`src/rtl/buck_pwm_ctrl.sv`:
```
// buck_pwm_ctrl: closed-loop PI PWM controller with soft-start and clamp.
// Optional low-side drive enabled by BUCK_PWM_CTRL_SYNC_RECT_EN.
module buck_pwm_ctrl #(
  parameter int CNT_WIDTH = 16,
  parameter int V_WIDTH   = 16,
  parameter int PERIOD    = 200,
  parameter int DUTY_MIN  = 0,
  parameter int DUTY_MAX  = 180,
  parameter int KP_SHIFT  = 2,
  parameter int KI_SHIFT  = 4,
  parameter int SS_STEP   = 20,
  parameter int DEAD      = 4
) (
  input  logic                        clk,
  input  logic                        rst_n,
  input  logic                        en,
  input  logic signed [V_WIDTH-1:0]   v_ref,
  input  logic signed [V_WIDTH-1:0]   v_meas,
  input  logic                        v_valid,
  output logic                        gate,
  output logic        [CNT_WIDTH-1:0] duty,
  output logic                        period_start,
  output logic                        sat
`ifdef BUCK_PWM_CTRL_SYNC_RECT_EN
  ,
  output logic                        gate_lo
`endif
);

  localparam int ACC_W =
    ((CNT_WIDTH > V_WIDTH) ? CNT_WIDTH : V_WIDTH) + 3;
  localparam int ZW = ACC_W - CNT_WIDTH;
  localparam int VW = ACC_W - V_WIDTH;

  localparam logic [1:0] IDLE = 2'd0;
  localparam logic [1:0] SOFT = 2'd1;
  localparam logic [1:0] RUN  = 2'd2;

  localparam logic [CNT_WIDTH-1:0] P_LAST =
    CNT_WIDTH'(PERIOD - 1);
  localparam logic [CNT_WIDTH-1:0] D_MIN =
    CNT_WIDTH'(DUTY_MIN);
  localparam logic [CNT_WIDTH-1:0] D_MAX =
    CNT_WIDTH'(DUTY_MAX);
  localparam logic [CNT_WIDTH-1:0] ONE =
    CNT_WIDTH'(1);
  localparam logic [CNT_WIDTH:0] SS_INC =
    (CNT_WIDTH+1)'(SS_STEP);
  localparam logic signed [ACC_W-1:0] LO =
    ACC_W'(DUTY_MIN);

  if (PERIOD < 2 || DUTY_MAX > PERIOD ||
      DUTY_MIN > DUTY_MAX || SS_STEP < 1 ||
      DEAD < 0) begin : g_bad_cfg
    $error("buck_pwm_ctrl: inconsistent parameters");
  end

  logic [1:0]                 state;
  logic [1:0]                 state_nx;
  logic [CNT_WIDTH-1:0]       cnt;
  logic [CNT_WIDTH-1:0]       cnt_nx;
  logic [CNT_WIDTH-1:0]       integ;
  logic [CNT_WIDTH-1:0]       integ_nx;
  logic [CNT_WIDTH-1:0]       ss_lim;
  logic [CNT_WIDTH-1:0]       ss_nx;
  logic [CNT_WIDTH-1:0]       duty_nx;
  logic [CNT_WIDTH-1:0]       ss_new;
  logic [CNT_WIDTH-1:0]       upper;
  logic [CNT_WIDTH-1:0]       i_clip;
  logic [CNT_WIDTH-1:0]       d_clip;
  logic [CNT_WIDTH:0]         ss_sum;
  logic signed [V_WIDTH-1:0]  v_samp;
  logic signed [ACC_W-1:0]    err;
  logic signed [ACC_W-1:0]    i_sum;
  logic signed [ACC_W-1:0]    d_sum;
  logic signed [ACC_W-1:0]    upper_s;
  logic                       upd;
  logic                       ss_done;
  logic                       sat_nx;
  logic                       gate_nx;

  function automatic logic [CNT_WIDTH-1:0] clip(
    input logic signed [ACC_W-1:0] x,
    input logic [CNT_WIDTH-1:0]    hi
  );
    logic signed [ACC_W-1:0] h;
    h = $signed({{ZW{1'b0}}, hi});
    if (x < LO)
      clip = D_MIN;
    else if (x > h)
      clip = hi;
    else
      clip = x[CNT_WIDTH-1:0];
  endfunction

  // Soft-start limit and PI law evaluated for the period-end update.
  always_comb begin
    upd     = (state != IDLE) && en && (cnt == P_LAST);
    ss_sum  = {1'b0, ss_lim} + SS_INC;
    ss_done = (ss_sum >= {1'b0, D_MAX});
    ss_new  = ss_done ? D_MAX : ss_sum[CNT_WIDTH-1:0];
    upper   = (state == SOFT) ? ss_new : D_MAX;
    upper_s = $signed({{ZW{1'b0}}, upper});
    err     = $signed({{VW{v_ref[V_WIDTH-1]}}, v_ref})
            - $signed({{VW{v_samp[V_WIDTH-1]}}, v_samp});
    i_sum   = $signed({{ZW{1'b0}}, integ})
            + (err >>> KI_SHIFT);
    i_clip  = clip(i_sum, upper);
    d_sum   = $signed({{ZW{1'b0}}, i_clip})
            + (err >>> KP_SHIFT);
    d_clip  = clip(d_sum, upper);
  end

  // Next-state, counter and per-period register updates.
  always_comb begin
    state_nx = state;
    cnt_nx   = cnt;
    integ_nx = integ;
    ss_nx    = ss_lim;
    duty_nx  = duty;
    sat_nx   = sat;
    if (!en) begin
      state_nx = IDLE;
      cnt_nx   = '0;
      integ_nx = D_MIN;
      ss_nx    = D_MIN;
      duty_nx  = D_MIN;
      sat_nx   = 1'b0;
    end else begin
      unique case (state)
        IDLE: begin
          state_nx = SOFT;
          cnt_nx   = '0;
          integ_nx = D_MIN;
          ss_nx    = D_MIN;
          duty_nx  = D_MIN;
          sat_nx   = 1'b0;
        end
        SOFT, RUN: begin
          cnt_nx = upd ? '0 : cnt + ONE;
          if (upd) begin
            integ_nx = i_clip;
            duty_nx  = d_clip;
            sat_nx   = (d_sum < LO) || (d_sum > upper_s);
            if (state == SOFT) begin
              ss_nx = ss_new;
              if (ss_done)
                state_nx = RUN;
            end
          end
        end
        default: state_nx = IDLE;
      endcase
    end
    gate_nx = (state_nx != IDLE) && (cnt_nx < duty_nx);
  end

  assign period_start = (state != IDLE) && (cnt == '0);

  // Core state registers; duty/integ/sat only move at the wrap.
  always_ff @(posedge clk or negedge rst_n) begin
    if (!rst_n) begin
      state  <= IDLE;
      cnt    <= '0;
      integ  <= D_MIN;
      ss_lim <= D_MIN;
      duty   <= '0;
      sat    <= 1'b0;
      gate   <= 1'b0;
    end else begin
      state  <= state_nx;
      cnt    <= cnt_nx;
      integ  <= integ_nx;
      ss_lim <= ss_nx;
      duty   <= duty_nx;
      sat    <= sat_nx;
      gate   <= gate_nx;
    end
  end

  // Latest qualified voltage sample, captured in every state.
  always_ff @(posedge clk or negedge rst_n) begin
    if (!rst_n)
      v_samp <= '0;
    else if (v_valid)
      v_samp <= v_meas;
  end

`ifdef BUCK_PWM_CTRL_SYNC_RECT_EN
  localparam logic [CNT_WIDTH:0] DEAD_W =
    (CNT_WIDTH+1)'(DEAD);
  localparam logic [CNT_WIDTH:0] LO_END =
    (CNT_WIDTH+1)'(PERIOD - DEAD);

  logic lo_nx;

  // Low-side window keeps DEAD cycles clear of both gate edges.
  always_comb begin
    lo_nx = (state_nx != IDLE)
         && ({1'b0, duty_nx} + DEAD_W <= {1'b0, cnt_nx})
         && ({1'b0, cnt_nx} < LO_END);
  end

  // Registered low-side drive.
  always_ff @(posedge clk or negedge rst_n) begin
    if (!rst_n)
      gate_lo <= 1'b0;
    else
      gate_lo <= lo_nx;
  end
`endif

endmodule

```
`config.mk`:
```
export PLATFORM = asap7
export DESIGN_NAME = buck_pwm_ctrl
export DESIGN_NICKNAME = d
export VERILOG_FILES = /design/src/rtl/buck_pwm_ctrl.sv
export SDC_FILE = /design/constraint.sdc
export NUM_CORES = 1
export LEC_CHECK = 0
export BUFFER_PORTS_ARGS = -buffer_cell BUFx2_ASAP7_75t_R
export CORE_UTILIZATION = 42
export CORNER = BC
export CTS_BUF_LIST = BUFx8_ASAP7_75t_R
export DETAILED_ROUTE_END_ITERATION = 10
export GPL_TIMING_DRIVEN = 0
export SLEW_MARGIN = 20
export SYNTH_ARGS = -nofsm -noshare
export SYNTH_HDL_FRONTEND = slang
export SYNTH_SLANG_ARGS = --single-unit
```
`constraint.sdc`:
```
# times in ps, capacitances in fF
create_clock -name clk -period 1730 [get_ports clk]
set_input_delay 86.5 -clock clk [delete_from_list [all_inputs] [get_ports clk]]
set_output_delay 86.5 -clock clk [all_outputs]
set_load 10 [all_outputs]
```
`asap7_excerpts/config.mk`:
```
# Some lines of asap7/config.mk
# The design's config.mk overrides what is set with ?=.
export DONT_USE_CELLS          = *x1p*_ASAP7* *xp*_ASAP7*
export DONT_USE_CELLS          += SDF* ICG*
export IO_PLACER_H             ?= M4
export IO_PLACER_V             ?= M5
export MIN_ROUTING_LAYER       ?= M2
export MIN_CLK_ROUTING_LAYER   ?= M4
export MAX_ROUTING_LAYER       ?= M7
```
`asap7_excerpts/tech.lef`:
```
# Some lines of asap7/lef/asap7_tech_1x_201209.lef
LAYER M2
  TYPE ROUTING ;
  DIRECTION HORIZONTAL ;
  WIDTH 0.018 ;
  PITCH 0.045 0.036 ;
END M2
LAYER M3
  TYPE ROUTING ;
  DIRECTION VERTICAL ;
  PITCH 0.036 ;
  WIDTH 0.018 ;
END M3
LAYER M4
  TYPE ROUTING ;
  DIRECTION HORIZONTAL ;
  PITCH 0.048 ;
  WIDTH 0.024 ;
END M4
LAYER M5
  TYPE ROUTING ;
  DIRECTION VERTICAL ;
  PITCH 0.048 ;
  WIDTH 0.024 ;
END M5
LAYER M6
  TYPE ROUTING ;
  DIRECTION HORIZONTAL ;
  PITCH 0.064 ;
  WIDTH 0.032 ;
END M6
LAYER M7
  TYPE ROUTING ;
  DIRECTION VERTICAL ;
  PITCH 0.064 ;
  WIDTH 0.032 ;
  TYPE ROUTING ;
  DIRECTION VERTICAL ;
END M7
# Some lines of asap7/lef/asap7sc7p5t_28_R_1x_220121a.lef
SITE asap7sc7p5t
  CLASS CORE ;
  SIZE 0.054 BY 0.270 ;
END asap7sc7p5t
```
`asap7_excerpts/setRC.tcl`:
```
# Some lines of asap7/setRC.tcl
# kohm/um and fF/um, for estimates until the routed wires are extracted.
set_layer_rc -layer M2 -resistance 4.62311E-02 -capacitance 1.84542E-01
set_layer_rc -layer M3 -resistance 3.63251E-02 -capacitance 1.53955E-01
set_layer_rc -layer M4 -resistance 2.03083E-02 -capacitance 1.89434E-01
set_layer_rc -layer M5 -resistance 1.93005E-02 -capacitance 1.71593E-01
set_layer_rc -layer M6 -resistance 1.18619E-02 -capacitance 1.76146E-01
set_layer_rc -layer M7 -resistance 1.25311E-02 -capacitance 1.47030E-01
set_wire_rc -signal -resistance 3.23151E-02 -capacitance 1.73323E-01
set_wire_rc -clock -resistance 5.13971E-02 -capacitance 1.44549E-01
```
`asap7_excerpts/cells.lib`:
```
/* Parts of the Liberty data used for synthesis and timing (excerpt, values as in the source). It
   holds, for a selection of cell families, the type with the most instances after synthesis of the
   first run. It also covers part of the worst setup path after layout of the first run. Delay
   tables are given for some arcs of that path, cut to the rows and columns near its slews and
   loads. Where several tables fit an arc's edges, the slowest sets its delay; tables that set no
   delay on this path are left out. Further tables are examples, with their first few index points
   only. All files have the units and conditions of the first. Other cells, attributes and tables
   are omitted. */
/* asap7/lib/NLDM/asap7sc7p5t_AO_RVT_FF_nldm_211120.lib.gz */
library (asap7sc7p5t_AO_RVT_FF_nldm_211120) {
  delay_model : table_lookup;
  capacitive_load_unit (1,ff);
  leakage_power_unit : "1pW";
  time_unit : "1ps";
  voltage_unit : "1V";
  input_threshold_pct_fall : 50;
  input_threshold_pct_rise : 50;
  nom_temperature : 0;
  nom_voltage : 0.77;
  output_threshold_pct_fall : 50;
  output_threshold_pct_rise : 50;
  slew_lower_threshold_pct_fall : 10;
  slew_lower_threshold_pct_rise : 10;
  slew_upper_threshold_pct_fall : 90;
  slew_upper_threshold_pct_rise : 90;
  operating_conditions (PVT_0P77V_0C) {
    process : 1;
    temperature : 0;
    voltage : 0.77;
  }
  lu_table_template (delay_template_7x7_x1) {
    variable_1 : input_net_transition;
    variable_2 : total_output_net_capacitance;
  }
  power_lut_template (power_template_7x7_x1) {
    variable_1 : input_transition_time;
    variable_2 : total_output_net_capacitance;
  }
  cell (AO21x1_ASAP7_75t_R) {
    area : 0.08748;
    leakage_power () {
      value : 82.0151;
    }
    pin (Y) {
      direction : output;
      function : "(A1 * A2) + (B)";
      max_capacitance : 46.08;
      internal_power () {
        related_pin : "B";
        when : "(!A1 * !A2)";
        rise_power (power_template_7x7_x1) {
          index_1 ("5, 10, 20");
          index_2 ("0.72, 1.44, 2.88");
          values ( \
            "0.124563, 0.130423, 0.135505", \
            "0.118582, 0.123404, 0.128664", \
            "0.11508, 0.119451, 0.125006" \
          );
        }
      }
    }
    pin (A1) {
      direction : input;
      capacitance : 0.620008;
      rise_capacitance : 0.620008;
      fall_capacitance : 0.611597;
    }
    pin (A2) {
      direction : input;
      capacitance : 0.634173;
      rise_capacitance : 0.634173;
      fall_capacitance : 0.634001;
    }
    pin (B) {
      direction : input;
      capacitance : 0.634463;
      rise_capacitance : 0.626818;
      fall_capacitance : 0.634463;
    }
  }
  cell (AOI221x1_ASAP7_75t_R) {
    area : 0.20412;
    pin (Y) {
      direction : output;
      function : "(!A1 * !B1 * !C) + (!A1 * !B2 * !C) + (!A2 * !B1 * !C) + (!A2 * !B2 * !C)";
      max_capacitance : 46.08;
      timing () {
        related_pin : "B1";
        timing_sense : negative_unate;
        timing_type : combinational;
        when : "(A1 * !A2 * B2 * !C)";
        cell_fall (delay_template_7x7_x1) {
          index_1 ("5, 10, 20");
          index_2 ("0.72, 1.44");
          values ( \
            "10.2516, 13.2801", \
            "11.5881, 14.72", \
            "14.3985, 17.6587" \
          );
        }
      }
    }
    pin (A1) {
      direction : input;
      capacitance : 0.975663;
      rise_capacitance : 0.958602;
      fall_capacitance : 0.975663;
    }
    pin (A2) {
      direction : input;
      capacitance : 0.929709;
      rise_capacitance : 0.919729;
      fall_capacitance : 0.929709;
    }
    pin (B1) {
      direction : input;
      capacitance : 0.978058;
      rise_capacitance : 0.962469;
      fall_capacitance : 0.978058;
    }
    pin (B2) {
      direction : input;
      capacitance : 0.937198;
      rise_capacitance : 0.927948;
      fall_capacitance : 0.937198;
    }
    pin (C) {
      direction : input;
      capacitance : 0.953341;
      rise_capacitance : 0.953341;
      fall_capacitance : 0.952166;
    }
  }
}
/* asap7/lib/NLDM/asap7sc7p5t_INVBUF_RVT_FF_nldm_220122.lib.gz */
library (asap7sc7p5t_INVBUF_RVT_FF_nldm_211120) {
  cell (INVx1_ASAP7_75t_R) {
    area : 0.04374;
    leakage_power () {
      value : 32.6162;
    }
    pin (Y) {
      direction : output;
      function : "!A";
      max_capacitance : 46.08;
    }
    pin (A) {
      direction : input;
      capacitance : 0.683716;
      rise_capacitance : 0.683678;
      fall_capacitance : 0.683716;
    }
  }
}
/* asap7/lib/NLDM/asap7sc7p5t_OA_RVT_FF_nldm_211120.lib.gz */
library (asap7sc7p5t_OA_RVT_FF_nldm_211120) {
  lu_table_template (delay_template_7x7_x1) {
    variable_1 : input_net_transition;
    variable_2 : total_output_net_capacitance;
  }
  cell (OA31x2_ASAP7_75t_R) {
    area : 0.2187;
    pin (Y) {
      direction : output;
      function : "(A1 * B1) + (A2 * B1) + (A3 * B1)";
      max_capacitance : 92.16;
      timing () {
        related_pin : "A3";
        timing_sense : positive_unate;
        timing_type : combinational;
        cell_rise (delay_template_7x7_x1) {
          index_1 ("5, 10, 20");
          index_2 ("1.44, 2.88");
          values ( \
            "18.4112, 21.1719", \
            "19.6394, 22.3431", \
            "22.4587, 25.1474" \
          );
        }
      }
    }
    pin (A1) {
      direction : input;
      capacitance : 0.976859;
      rise_capacitance : 0.958731;
      fall_capacitance : 0.976859;
    }
    pin (A2) {
      direction : input;
      capacitance : 0.981166;
      rise_capacitance : 0.965254;
      fall_capacitance : 0.981166;
    }
    pin (A3) {
      direction : input;
      capacitance : 1.15869;
      rise_capacitance : 1.15869;
      fall_capacitance : 1.1571;
    }
    pin (B1) {
      direction : input;
      capacitance : 0.556164;
      rise_capacitance : 0.556164;
      fall_capacitance : 0.54864;
    }
  }
}
/* asap7/lib/NLDM/asap7sc7p5t_SIMPLE_RVT_FF_nldm_211120.lib.gz */
library (asap7sc7p5t_SIMPLE_RVT_FF_nldm_250407) {
  lu_table_template (delay_template_7x7) {
    variable_1 : input_net_transition;
    variable_2 : total_output_net_capacitance;
  }
  cell (FAx1_ASAP7_75t_R) {
    area : 0.20412;
    pin (CON) {
      direction : output;
      function : "(!A * !B) + (!A * !CI) + (!B * !CI)";
      max_capacitance : 46.08;
      timing () {
        related_pin : "B";
        timing_sense : negative_unate;
        timing_type : combinational;
        when : "(!A * CI)";
        cell_rise (delay_template_7x7) {
          index_1 ("20, 40");
          index_2 ("1.44, 2.88");
          values ( \
            "23.1567, 30.7468", \
            "29.095, 36.9912" \
          );
        }
      }
    }
    pin (SN) {
      direction : output;
      function : "(A * B * !CI) + (A * !B * CI) + (!A * B * CI) + (!A * !B * !CI)";
      max_capacitance : 46.08;
    }
    pin (A) {
      direction : input;
      capacitance : 2.04328;
      rise_capacitance : 2.04328;
      fall_capacitance : 2.0414;
    }
    pin (B) {
      direction : input;
      capacitance : 2.24198;
      rise_capacitance : 2.23871;
      fall_capacitance : 2.24198;
    }
    pin (CI) {
      direction : input;
      capacitance : 1.65129;
      rise_capacitance : 1.64904;
      fall_capacitance : 1.65129;
    }
  }
  cell (NOR2x1_ASAP7_75t_R) {
    area : 0.08748;
    cell_leakage_power : 45.8729;
    leakage_power () {
      value : 45.8729;
    }
    pin (Y) {
      direction : output;
      function : "(!A * !B)";
      max_capacitance : 46.08;
    }
    pin (A) {
      direction : input;
      capacitance : 1.08944;
      rise_capacitance : 1.05275;
      fall_capacitance : 1.08944;
    }
    pin (B) {
      direction : input;
      capacitance : 1.10419;
      rise_capacitance : 1.10419;
      fall_capacitance : 1.10223;
    }
  }
  cell (OR4x1_ASAP7_75t_R) {
    area : 0.10206;
    pin (Y) {
      direction : output;
      function : "(A) + (B) + (C) + (D)";
      max_capacitance : 46.08;
      timing () {
        related_pin : "C";
        timing_sense : positive_unate;
        timing_type : combinational;
        cell_fall (delay_template_7x7) {
          index_1 ("5, 10, 20, 40");
          index_2 ("0.72, 1.44, 2.88");
          values ( \
            "25.011, 27.8934, 32.5978", \
            "25.9044, 28.7735, 33.4832", \
            "27.6714, 30.5369, 35.2469", \
            "30.6466, 33.6204, 38.3894" \
          );
        }
      }
    }
    pin (A) {
      direction : input;
      capacitance : 0.65693;
      rise_capacitance : 0.65693;
      fall_capacitance : 0.65538;
    }
    pin (B) {
      direction : input;
      capacitance : 0.613645;
      rise_capacitance : 0.602144;
      fall_capacitance : 0.613645;
    }
    pin (C) {
      direction : input;
      capacitance : 0.612334;
      rise_capacitance : 0.599666;
      fall_capacitance : 0.612334;
    }
    pin (D) {
      direction : input;
      capacitance : 0.630443;
      rise_capacitance : 0.61667;
      fall_capacitance : 0.630443;
    }
  }
}
/* asap7/lib/NLDM/asap7sc7p5t_SEQ_RVT_FF_nldm_220123.lib */
library (asap7sc7p5t_SEQ_RVT_FF_nldm_220123) {
  lu_table_template (delay_template_7x7) {
    variable_1 : input_net_transition;
    variable_2 : total_output_net_capacitance;
  }
  power_lut_template (passive_power_template_7x1) {
    variable_1 : input_transition_time;
  }
  cell (DFFASRHQNx1_ASAP7_75t_R) {
    area : 0.37908;
    leakage_power () {
      value : 190.671;
    }
    pin (QN) {
      direction : output;
      function : "IQN";
      max_capacitance : 46.08;
      timing () {
        related_pin : "CLK";
        timing_sense : non_unate;
        timing_type : rising_edge;
        cell_fall (delay_template_7x7) {
          index_1 ("10, 20, 40");
          index_2 ("2.88, 5.76");
          values ( \
            "48.2945, 57.9249", \
            "51.0991, 60.73", \
            "55.2367, 64.8754" \
          );
        }
      }
    }
    pin (CLK) {
      direction : input;
      capacitance : 0.503152;
      rise_capacitance : 0.503152;
      fall_capacitance : 0.502958;
      internal_power () {
        when : "(!D * !RESETN * !SETN * !QN)";
        rise_power (passive_power_template_7x1) {
          index_1 ("5, 10, 20");
          values ( \
            "0.3345, 0.32966, 0.324972" \
          );
        }
      }
    }
    pin (D) {
      direction : input;
      capacitance : 0.623429;
      rise_capacitance : 0.623429;
      fall_capacitance : 0.620511;
    }
    pin (RESETN) {
      direction : input;
      capacitance : 0.802909;
      rise_capacitance : 0.802909;
      fall_capacitance : 0.800303;
    }
    pin (SETN) {
      direction : input;
      capacitance : 1.16446;
      rise_capacitance : 1.16211;
      fall_capacitance : 1.16446;
    }
    ff (IQN,IQNN) {
      clear : "!SETN";
      clocked_on : "CLK";
      next_state : "!D";
      preset : "!RESETN";
    }
  }
}
```
The excerpt's cells in the synthesized netlist of the first run
instances and area
  cell type                      number  total area (sq um)
  INVx1                          73      3.193
  DFFASRHQNx1                    68      25.777
  AO21x1                         60      5.249
  NOR2x1                         54      4.724
  OR4x1                          15      1.531
  OA31x2                         12      2.624
  AOI221x1                       4       0.816
  FAx1                           3       0.612
  types not in the excerpt (37)  558     64.327
  total                          847     108.854

Cell delays on the worst setup path of the routed design of the first run
With extracted wires. A load is pins plus wire; the timer also models wire resistance, so a delay can differ from the table's value at that load.

start of the path
  path kind = register to register
  clock arrival at the launching flip-flop = 42.4 ps

arcs
  cell type        timing arc  edges         input wire delay (ps)  input slew (ps)  load (fF)  arc delay (ps)  arrival at the output (ps)
  DFFASRHQNx1      CLK to QN   rise to fall  0.0                    12.7             4.62       54.5            96.8
  OA21x2           A2 to Y     fall to fall  0.8                    37.7             5.18       30.9            128.5
  AO221x1          A1 to Y     fall to fall  0.5                    19.1             0.74       23.0            152.0
  BUFx3            A to Y      fall to fall  0.1                    8.7              6.25       17.4            169.5
  AOI211x1         A2 to Y     fall to rise  1.6                    15.4             1.94       16.0            187.1
  XNOR2x2          A to Y      rise to fall  0.2                    24.4             6.07       35.7            222.9
  FAx1             B to CON    fall to rise  0.9                    21.3             1.78       25.3            249.2
  INVx1            A to Y      rise to fall  0.1                    37.6             1.32       12.0            261.3
  MAJx2            B to Y      fall to fall  0.1                    15.0             1.20       23.0            284.4
  MAJx2            C to Y      fall to fall  0.1                    8.8              2.19       21.7            306.2
  AO32x1           A3 to Y     fall to fall  0.3                    11.1             3.74       31.6            338.0
  XOR2x2           B to Y      fall to rise  0.7                    24.3             4.62       34.2            372.9
  [10 not listed]  -           -             -                      -                -          -               -
  OA31x2           A3 to Y     rise to rise  0.2                    11.9             2.32       21.7            600.0
  AO221x1          A1 to Y     rise to rise  0.4                    12.6             3.31       30.1            630.4
  AO21x1           A1 to Y     rise to rise  0.1                    24.8             0.50       14.4            645.0
  OA211x2          C to Y      rise to rise  0.0                    6.8              1.48       20.5            665.5
  AND3x1           C to Y      rise to rise  0.1                    11.3             4.39       29.1            694.7
  AOI211x1         A1 to Y     rise to fall  0.2                    31.1             3.90       29.2            724.1
  AO21x2           A2 to Y     fall to fall  0.2                    46.1             4.76       32.0            756.3
  AND3x1           B to Y      fall to fall  0.4                    17.9             1.79       17.3            774.0
  OR4x1            C to Y      fall to fall  0.3                    11.9             1.40       28.9            803.2
  AOI22x1          A2 to Y     fall to rise  0.1                    13.6             1.94       14.0            817.4
  AND5x2           C to Y      rise to rise  0.2                    19.6             1.10       29.7            847.3
  AOI221x1         B1 to Y     rise to fall  0.1                    11.1             0.74       12.0            859.4

end of the path
  arrival = 859.5 ps
  data required time = 1764.8 ps
  slack = 905.3 ps

==> run metrics, run 1 <==
Post-CTS Setup Bufs=0; gr usage total=0.0912; synthesized area=109 µm²; IO Port Bufs=52; Synth top area share=0.237; WP data arrival=859 ps; period utilization=0.477; Avg WL per Cell=2.25 µm; M2 Wirelength=1000 µm; Initial Util=0.426; H-tree levels=3; measured slew at the worst slew-check pin=85.9 ps; worst slack at placement=874 ps; DP Cell Count=1084; final estimated routing congestion in global placement=0.576; final setup violation count=0; TNS Setup=0 ps; Final nets=1018; final hold viol count=0; TritonCTS clock tree=built; Synth Warn #=1; post-route antenna net violation count=0; sequential cell area=25.8 µm²; clock sinks=68; Post-CTS Resized=0; Worst Skew=4.45 ps; n_diodes=0; hold crit path type=reg -> reg; post-synth top area cell=DFFASRHQNx1; row count=59; CP max-delay cell=DFFASRHQNx1; routed length on M4=147 µm; Synth area leaders=DFFASRHQNx1 (24%), XNOR2x2 (7.4%), AO21x1 (4.8%), NOR2x1 (4.3%), NAND2x1 (4.3%); synthesized flop and latch total=68; global-route wire length before repair=3790 µm; Core ar.=255 µm²; Syn-to-layout area delta=12.2%; area of the multi-input gates=77.2 µm²; P per Cell Area=2040 nW/µm²; PnR worst setup slack=905 ps; I/O pins=55; sequential area share after synthesis=0.237; Fill cells=1406; pin count of the biggest net entering global routing=69; hold buffers post-CTS=0; Cells after Synth=847; Worst-path clk slew=13 ps; Die Footprint=328 µm²; leakage=75.0 nW; drt drc=0; CP Class=reg -> reg; latest clock arrival within the worst-skew pair=44 ps; routed wire length=2480 µm; element type at the critical path end=flip-flop; share of cells above drive strength 1=0.393; crit path time final=825 ps; chip height=18.1 µm; Post-Layout Cell Count=1102; top cells by count, synth=INVx1 (73), DFFASRHQNx1 (68), AO21x1 (60); first drt pass iteration count=3; Max Fclk=1.21 GHz; CTS buffer count=9; worst path required time=1765 ps; RSZ-0062 raised after global routing=no; Via density=7.45; Post-synth ARST share=1.00; crit path max fanout=10; remaining global-route overflow=0; Horiz. Die Dim=18.1 µm; max-cap violation count=0; Max IR drop VDD=0.000620 V; syn avg cell area=0.129 µm²; DP HPWL=1970 µm; Max clock buf depth=2; vias in the first global route=7424; slowest cell delay on critical path=54 ps; final slew viol count=0; DRT iter0 DRCs=116; Root Buffer=BUFx8; post-synth cell types=45; most common cell in the netlist=INVx1; outcome=finished, final reports clean; M3 WL post-DR=1290 µm; Vias=8206; dominant synthesized flop cell=DFFASRHQNx1; Slew HR=0.732; Worst setup SP type=flip-flop
==> where the power goes <==
group	leakage, nW	switching (mW)	internal, mW	total (mW)
registers	7.10	0.00334	0.0394	0.0428
logic	66.0	0.0805	0.0708	0.151
clock network	1.91	0.0287	0.0266	0.0553
total	75.0	0.113	0.137	0.250
==> worst max-delay path, delay by kind of cell, from the launching register on <==
kind | cells | cell delay [ps]
XOR/XNOR | 3 | 99
adder cells (fa/ha/maj) | 4 | 89
flip-flops | 1 | 54
buffers and inverters | 4 | 61
AND/OR/NAND/NOR | 5 | 138
AO/OA/AOI/OAI | 17 | 362
==> metal layers <==
layer,GRT usage,vias up,part of all wire
M2,0.213,4657,0.40
M5,0.0158,0,0.017
M4,0.0157,41,0.059
M6,0,0,0
M1,-,3197,-
M7,0,-,0
M3,0.197,311,0.52
==> area by class of cell <==
cell class	count	share of cell area
tie	68	0.0244
sequential	68	0.211
tap	118	0.0282
clock inverter	7	0.00740
multi-input combinational	674	0.632
clock buffer	9	0.0129
inverter	73	0.0261
buffer	31	0.0215
timing repair buffer	54	0.0363
==> placed cells by master (no fill, tap or decap), types with 4 or more instances in the layout <==
cell         synthesis  final
OAI22x1              4      4
OR2x2               36     36
XOR2x2              23     23
NOR3x1               4      4
OA22x2               4      4
OA211x2             17     17
AO211x2             10     10
BUFx2               22     74
BUFx3                5      5
BUFx6f               4      4
NAND2x1             53     53
AOI211x1             5      5
AO221x1              6      6
AND4x1              26     26
MAJx2               23     23
INVx1               73     73
OAI21x1             35     35
DFFASRHQNx1         68     68
AOI21x1             10     10
TIEHIx1              1     68
BUFx8                0      9
NOR2x1              54     54
NAND3x1              7      7
OR4x1               15     15
OA31x2              12     12
AO21x1              60     60
AO31x2               9      9
OR3x1               46     46
AND3x1              32     32
AOI22x1              5      5
AOI221x1             4      4
OA21x2              44     44
OR5x1                5      5
XNOR2x2             50     50
AND2x2              49     49
AO32x1               7      7
==> per-stage QoR <==
step	hold slack (ps)	utilization	total power, mW	instance area (µm²)
final	41.4	0.478	0.250	122
after CTS	41.5	0.476	0.250	121
after global routing	43.1	0.478	0.258	122
after floorplan	38.2	-	0.177	112
after detailed placement	41.0	0.466	0.194	119
after global placement	40.3	0.466	0.193	119
==> cell families after synthesis <==
family / after synthesis / synth area share
adder cells (fa/ha/maj): 26 / 0.0334
AND/OR/NAND/NOR: 333 / 0.287
XOR/XNOR: 75 / 0.111
AO/OA/AOI/OAI: 240 / 0.278
flip-flops: 68 / 0.237
other: 1 / 0.000402
buffers and inverters: 104 / 0.0534
==> path summary, 6_finish.rpt <==
path                       startpoint        end  slack (ps)  cells after the start
max reg2reg                 v_samp[0]       gate         905                     33
min in group asynchronous       rst_n  ss_lim[0]          51                      1
max                         v_samp[0]       gate         905                     33
max in group asynchronous       rst_n     cnt[9]        1624                      2
min reg2reg                 ss_lim[0]  ss_lim[0]          41                      1
min                         ss_lim[0]  ss_lim[0]          41                      1
==> flip-flops by register name, summed over array words and instances (netlist names) <==
signal / count
v_samp: 16
gate: 1
sat: 1
ss_lim: 8
cnt: 16
integ: 8
duty: 16
state: 2
(Power assumes the default switching activity.)
==> run 2: changes to the inputs <==
clock period = 780 ps   (was 1730 ps; I/O delays follow)
==> run 2 against run 1 <==
Compared with the run above: total power increased by 130%; final area is 3.6% higher; worst setup slack lost 890 ps; count of clock-buffer cells in the layout did not move; core utilization grew 1.7 points; flip-flop and latch count stayed put; combinational power increased by 140%; first-iteration DRC count grew 33%; global-route usage increased by 0.097 points; fmax grew 7.4%.
==> run metrics, run 2 (synthesis gave the netlist of run 1 again) <==
drt drc=0; Die Footprint=328 µm²; CTS buffer count=9; DP Cell Count=1084; Horiz. Die Dim=18.1 µm; TritonCTS clock tree=built; crit path time final=768 ps; Post-DP Area=119 µm²; Max Fclk=1.30 GHz; first drt pass iteration count=4; hold crit path type=in -> async; Max clock buf depth=2; Final nets=1062; clock sinks=68; chip height=18.1 µm; vias in the first global route=7564; H-tree levels=3; n_diodes=0; CP max-delay cell=DFFASRHQNx1; Syn-to-layout area delta=16.2%; final setup violation count=0; crit path max fanout=7; row count=59; flop-to-flop setup slack=12 ps; Via density=7.32; gr usage total=0.0922; remaining global-route overflow=0; routed wire length=2530 µm; leakage=79.3 nW; latest clock arrival within the worst-skew pair=45 ps; critical path endpoint=gate; Fill cells=1407; PnR worst setup slack=11.9 ps; pin count of the biggest net entering global routing=69; slowest cell delay on critical path=55 ps; global-route wire length before repair=3840 µm; Root Buffer=BUFx8; Core ar.=255 µm²; overall power=0.578 mW; Worst setup SP type=flip-flop; RSZ-0062 raised after global routing=yes; max-cap violation count=0; P per Cell Area=4560 nW/µm²; worst setup path startpoint=v_samp[2]; share of cells above drive strength 1=0.427; element type at the critical path end=flip-flop; Max IR drop VDD=0.00140 V; hold buffers post-CTS=0; outcome=finished, final reports clean; final hold viol count=0; CP Class=reg -> reg; DRT iter0 DRCs=154; Worst-path clk slew=13 ps; Layout Utilization=0.495; Post-Layout Cell Count=1146; WP data arrival=803 ps; Slew HR=0.730; RR Startpoint=v_samp[2]; post-route antenna net violation count=0; IO Port Bufs=52; period utilization=0.985; measured slew at the worst slew-check pin=86.5 ps; Initial Util=0.426; final estimated routing congestion in global placement=0.576; fin area=127 µm²; Worst Skew=4.63 ps; worst slack at placement=-33.5 ps; capturing point of the worst reg2reg path=gate; Vias=8393; DP HPWL=1970 µm; worst r2r path cells=33; I/O pins=55; final slew viol count=0; top flop regs=cnt x16, duty x16, v_samp x16; Avg WL per Cell=2.21 µm; worst path required time=815 ps; most frequent cells in the layout=INVx1 (73), BUFx2 (73), DFFASRHQNx1 (68), TIEHIx1 (68), AO21x1 (58)
## run 2: how the worst min path moves through the flow
stage,startpoint,slack (ps),end,depth (start not counted)
global route,v_meas[7],2,v_samp[7],2
detailed placement,ss_lim[0],41,ss_lim[0],1
CTS,v_meas[5],3,v_samp[5],2
finish,rst_n,4,ss_lim[0],1
floorplan,rst_n,22,cnt[0],0
global placement,ss_lim[0],40,ss_lim[0],1
## run 2: report_power, final
group,internal [mW],switching [mW],total (mW)
registers,0.0875,0.00704,0.0945
clock network,0.0589,0.0640,0.123
logic,0.175,0.185,0.360
total,0.321,0.256,0.578
## run 2: timing repair
action / in CTS / in global routing
pin swaps: 16 / 34
gates resized for setup: 7 / 6
setup endpoints to repair: 1 / 1
setup buffers: 20 / 24
## run 2: critical path: cells and delay by family, from the launching register on
family                   cells  cell delay, ps
adder cells (fa/ha/maj)      4              86
AND/OR/NAND/NOR              6             153
flip-flops                   1              55
buffers and inverters        4              54
AO/OA/AOI/OAI               16             310
XOR/XNOR                     3              93
## run 2: layout make-up
| class | instances | area (µm²) | area share |
|---|---|---|---|
| multi-input cells | 674 | 77.7 | 0.614 |
| flip-flops and latches | 68 | 25.8 | 0.204 |
| repair buffers | 98 | 8.28 | 0.0654 |
| well taps | 118 | 3.44 | 0.0272 |
| inverters | 73 | 3.19 | 0.0252 |
| tie cells | 68 | 2.97 | 0.0235 |
| plain buffers | 31 | 2.70 | 0.0213 |
| clock buffers | 9 | 1.57 | 0.0124 |
| clock inverters | 7 | 0.904 | 0.00714 |
## run 2: metal layers
layer	share of wire	wire length, µm	track usage
M7	0	0	0
M6	0	0	0
M5	0.016	41	0.0158
M4	0.065	164	0.0157
M3	0.52	1330	0.199
M2	0.39	997	0.215
## run 2: per-stage QoR
stage               hold WS (ps)  TNS [ps]
floorplan                   22.1         0
global placement            40.3     -33.0
detailed placement          41.0     -33.5
CTS                         3.30         0
global route                2.14     -8.74
finish                      3.62         0
==> run 3: changes to the inputs <==
clock period = 721 ps   (was 780 ps; I/O delays follow)
==> run 3 against run 2 <==
Compared with the run above: largest power group unchanged; register-to-register slack got worse by 46 ps; worst setup slack got worse by 46 ps; the flow now finishes with violations (setup timing); non-clock buffer count rose by 16.
==> run metrics, run 3 (synthesis gave the netlist of run 1 again) <==
element type at the critical path end=flip-flop; IO Port Bufs=52; final setup violation count=1; remaining global-route overflow=0; outcome=complete, but fails checks; violated checks=setup timing; RR Startpoint=v_samp[3]; Worst setup SP type=flip-flop; slowest cell delay on critical path=56 ps; Syn-to-layout area delta=18.0%; Vias=8500; Via density=7.31; DP HPWL=1960 µm; Slew HR=0.748; Worst-path clk slew=17 ps; CP max-delay cell=DFFASRHQNx1; max-cap violation count=0; H-tree levels=3; WP data arrival=789 ps; share of cells above drive strength 1=0.439; Hold WS=0.611 ps; worst path required time=756 ps; CTS buffer count=9; DRT iter0 DRCs=197; n_diodes=0; TritonCTS clock tree=built; most frequent cells in the layout=INVx1 (73), BUFx2 (73), DFFASRHQNx1 (68), TIEHIx1 (68), BUFx3 (63); pin count of the biggest net entering global routing=69; Max clock buf depth=2; Avg WL per Cell=2.19 µm; latest clock arrival within the worst-skew pair=44 ps; Die Footprint=328 µm²; crit path max fanout=6; post-route antenna net violation count=0; Horiz. Die Dim=18.1 µm; worst r2r path cells=33; Layout Utilization=0.503; crit path time final=755 ps; Post-DP Area=119 µm²; final slew viol count=0; Root Buffer=BUFx8; CP Class=reg -> reg; PnR worst setup slack=-33.7 ps; period utilization=1.05; Max IR drop VDD=0.00158 V; Initial Util=0.426; first drt pass iteration count=4; drt drc=0; leakage=81.2 nW; RSZ-0062 raised after global routing=yes; Worst Skew=3.99 ps; flop-to-flop setup slack=-34 ps; final hold viol count=0; gr usage total=0.0927; global-route wire length before repair=3870 µm; row count=59; Final nets=1078; Core ar.=255 µm²; clock sinks=68; routed wire length=2540 µm; P per Cell Area=4970 nW/µm²; top flop regs=cnt x16, duty x16, v_samp x16; capturing point of the worst reg2reg path=gate; hold crit path type=in -> async; chip height=18.1 µm; vias in the first global route=7517; final estimated routing congestion in global placement=0.577; Max Fclk=1.33 GHz; fin area=128 µm²; I/O pins=55; measured slew at the worst slew-check pin=80.7 ps
-- run 3: changes by cell type in the layout (fill, tap and decap cells not counted), sizes merged --
cell / delta
BUF: +16
-- run 3: power breakdown --
group	internal (mW)	total, mW	switching (mW)
clock network	0.0638	0.132	0.0683
registers	0.0946	0.102	0.00770
logic	0.199	0.404	0.205
total	0.358	0.639	0.281
-- run 3: what timing repair did --
| item | CTS | global route |
|---|---|---|
| hold buffers | 0 | 0 |
| pin swaps | 25 | 46 |
| gates resized for setup | 10 | 4 |
| setup endpoints to repair | 9 | 9 |
| setup buffers | 26 | 35 |
-- run 3: final cells by class --
| class | count | area, µm² |
|---|---|---|
| fillers | 1438 | 127 |
| repair buffers | 115 | 9.77 |
| flip-flops and latches | 68 | 25.8 |
| plain buffers | 30 | 2.73 |
| well taps | 118 | 3.44 |
| clock buffers | 9 | 1.57 |
| multi-input cells | 674 | 78.1 |
| tie cells | 68 | 2.97 |
| clock inverters | 7 | 0.904 |
| inverters | 73 | 3.19 |
-- run 3: worst max-delay path by stage --
stage | start | end | slack [ps] | depth (start not counted)
after floorplan | v_samp[2] | gate | -17 | 33
after global placement | v_samp[4] | gate | -66 | 32
after detailed placement | v_samp[4] | gate | -67 | 32
after CTS | v_samp[0] | gate | -40 | 33
after global routing | v_samp[0] | gate | -51 | 33
final | v_samp[3] | gate | -34 | 33
-- run 3: stage by stage --
step | std cells | setup slack (ps) | setup TNS [ps] | power (mW)
after floorplan | 914 | -17.0 | -17.0 | 0.427
after global placement | 1084 | -65.6 | -164 | 0.468
after detailed placement | 1084 | -66.7 | -170 | 0.469
after CTS | 1126 | -39.6 | -39.6 | 0.620
after global routing | 1162 | -50.8 | -57.6 | 0.659
final | 1162 | -33.7 | -33.7 | 0.639
-- run 3: metal layers --
metal  global-route usage  vias up  routed length [µm]
M1                      -     3318                   -
M2                  0.214     4745                 999
M3                  0.202      389                1320
M4                 0.0146       48                 178
M5                 0.0168        0                  43
M6                      0        0                   0
M7                      0        -                   0
-- run 3: critical path, delay by kind of cell (launching register included) --
family | cells | cell delay [ps]
adder cells (fa/ha/maj) | 3 | 65
flip-flops | 1 | 56
XOR/XNOR | 3 | 73
buffers and inverters | 4 | 66
AO/OA/AOI/OAI | 18 | 355
AND/OR/NAND/NOR | 5 | 122
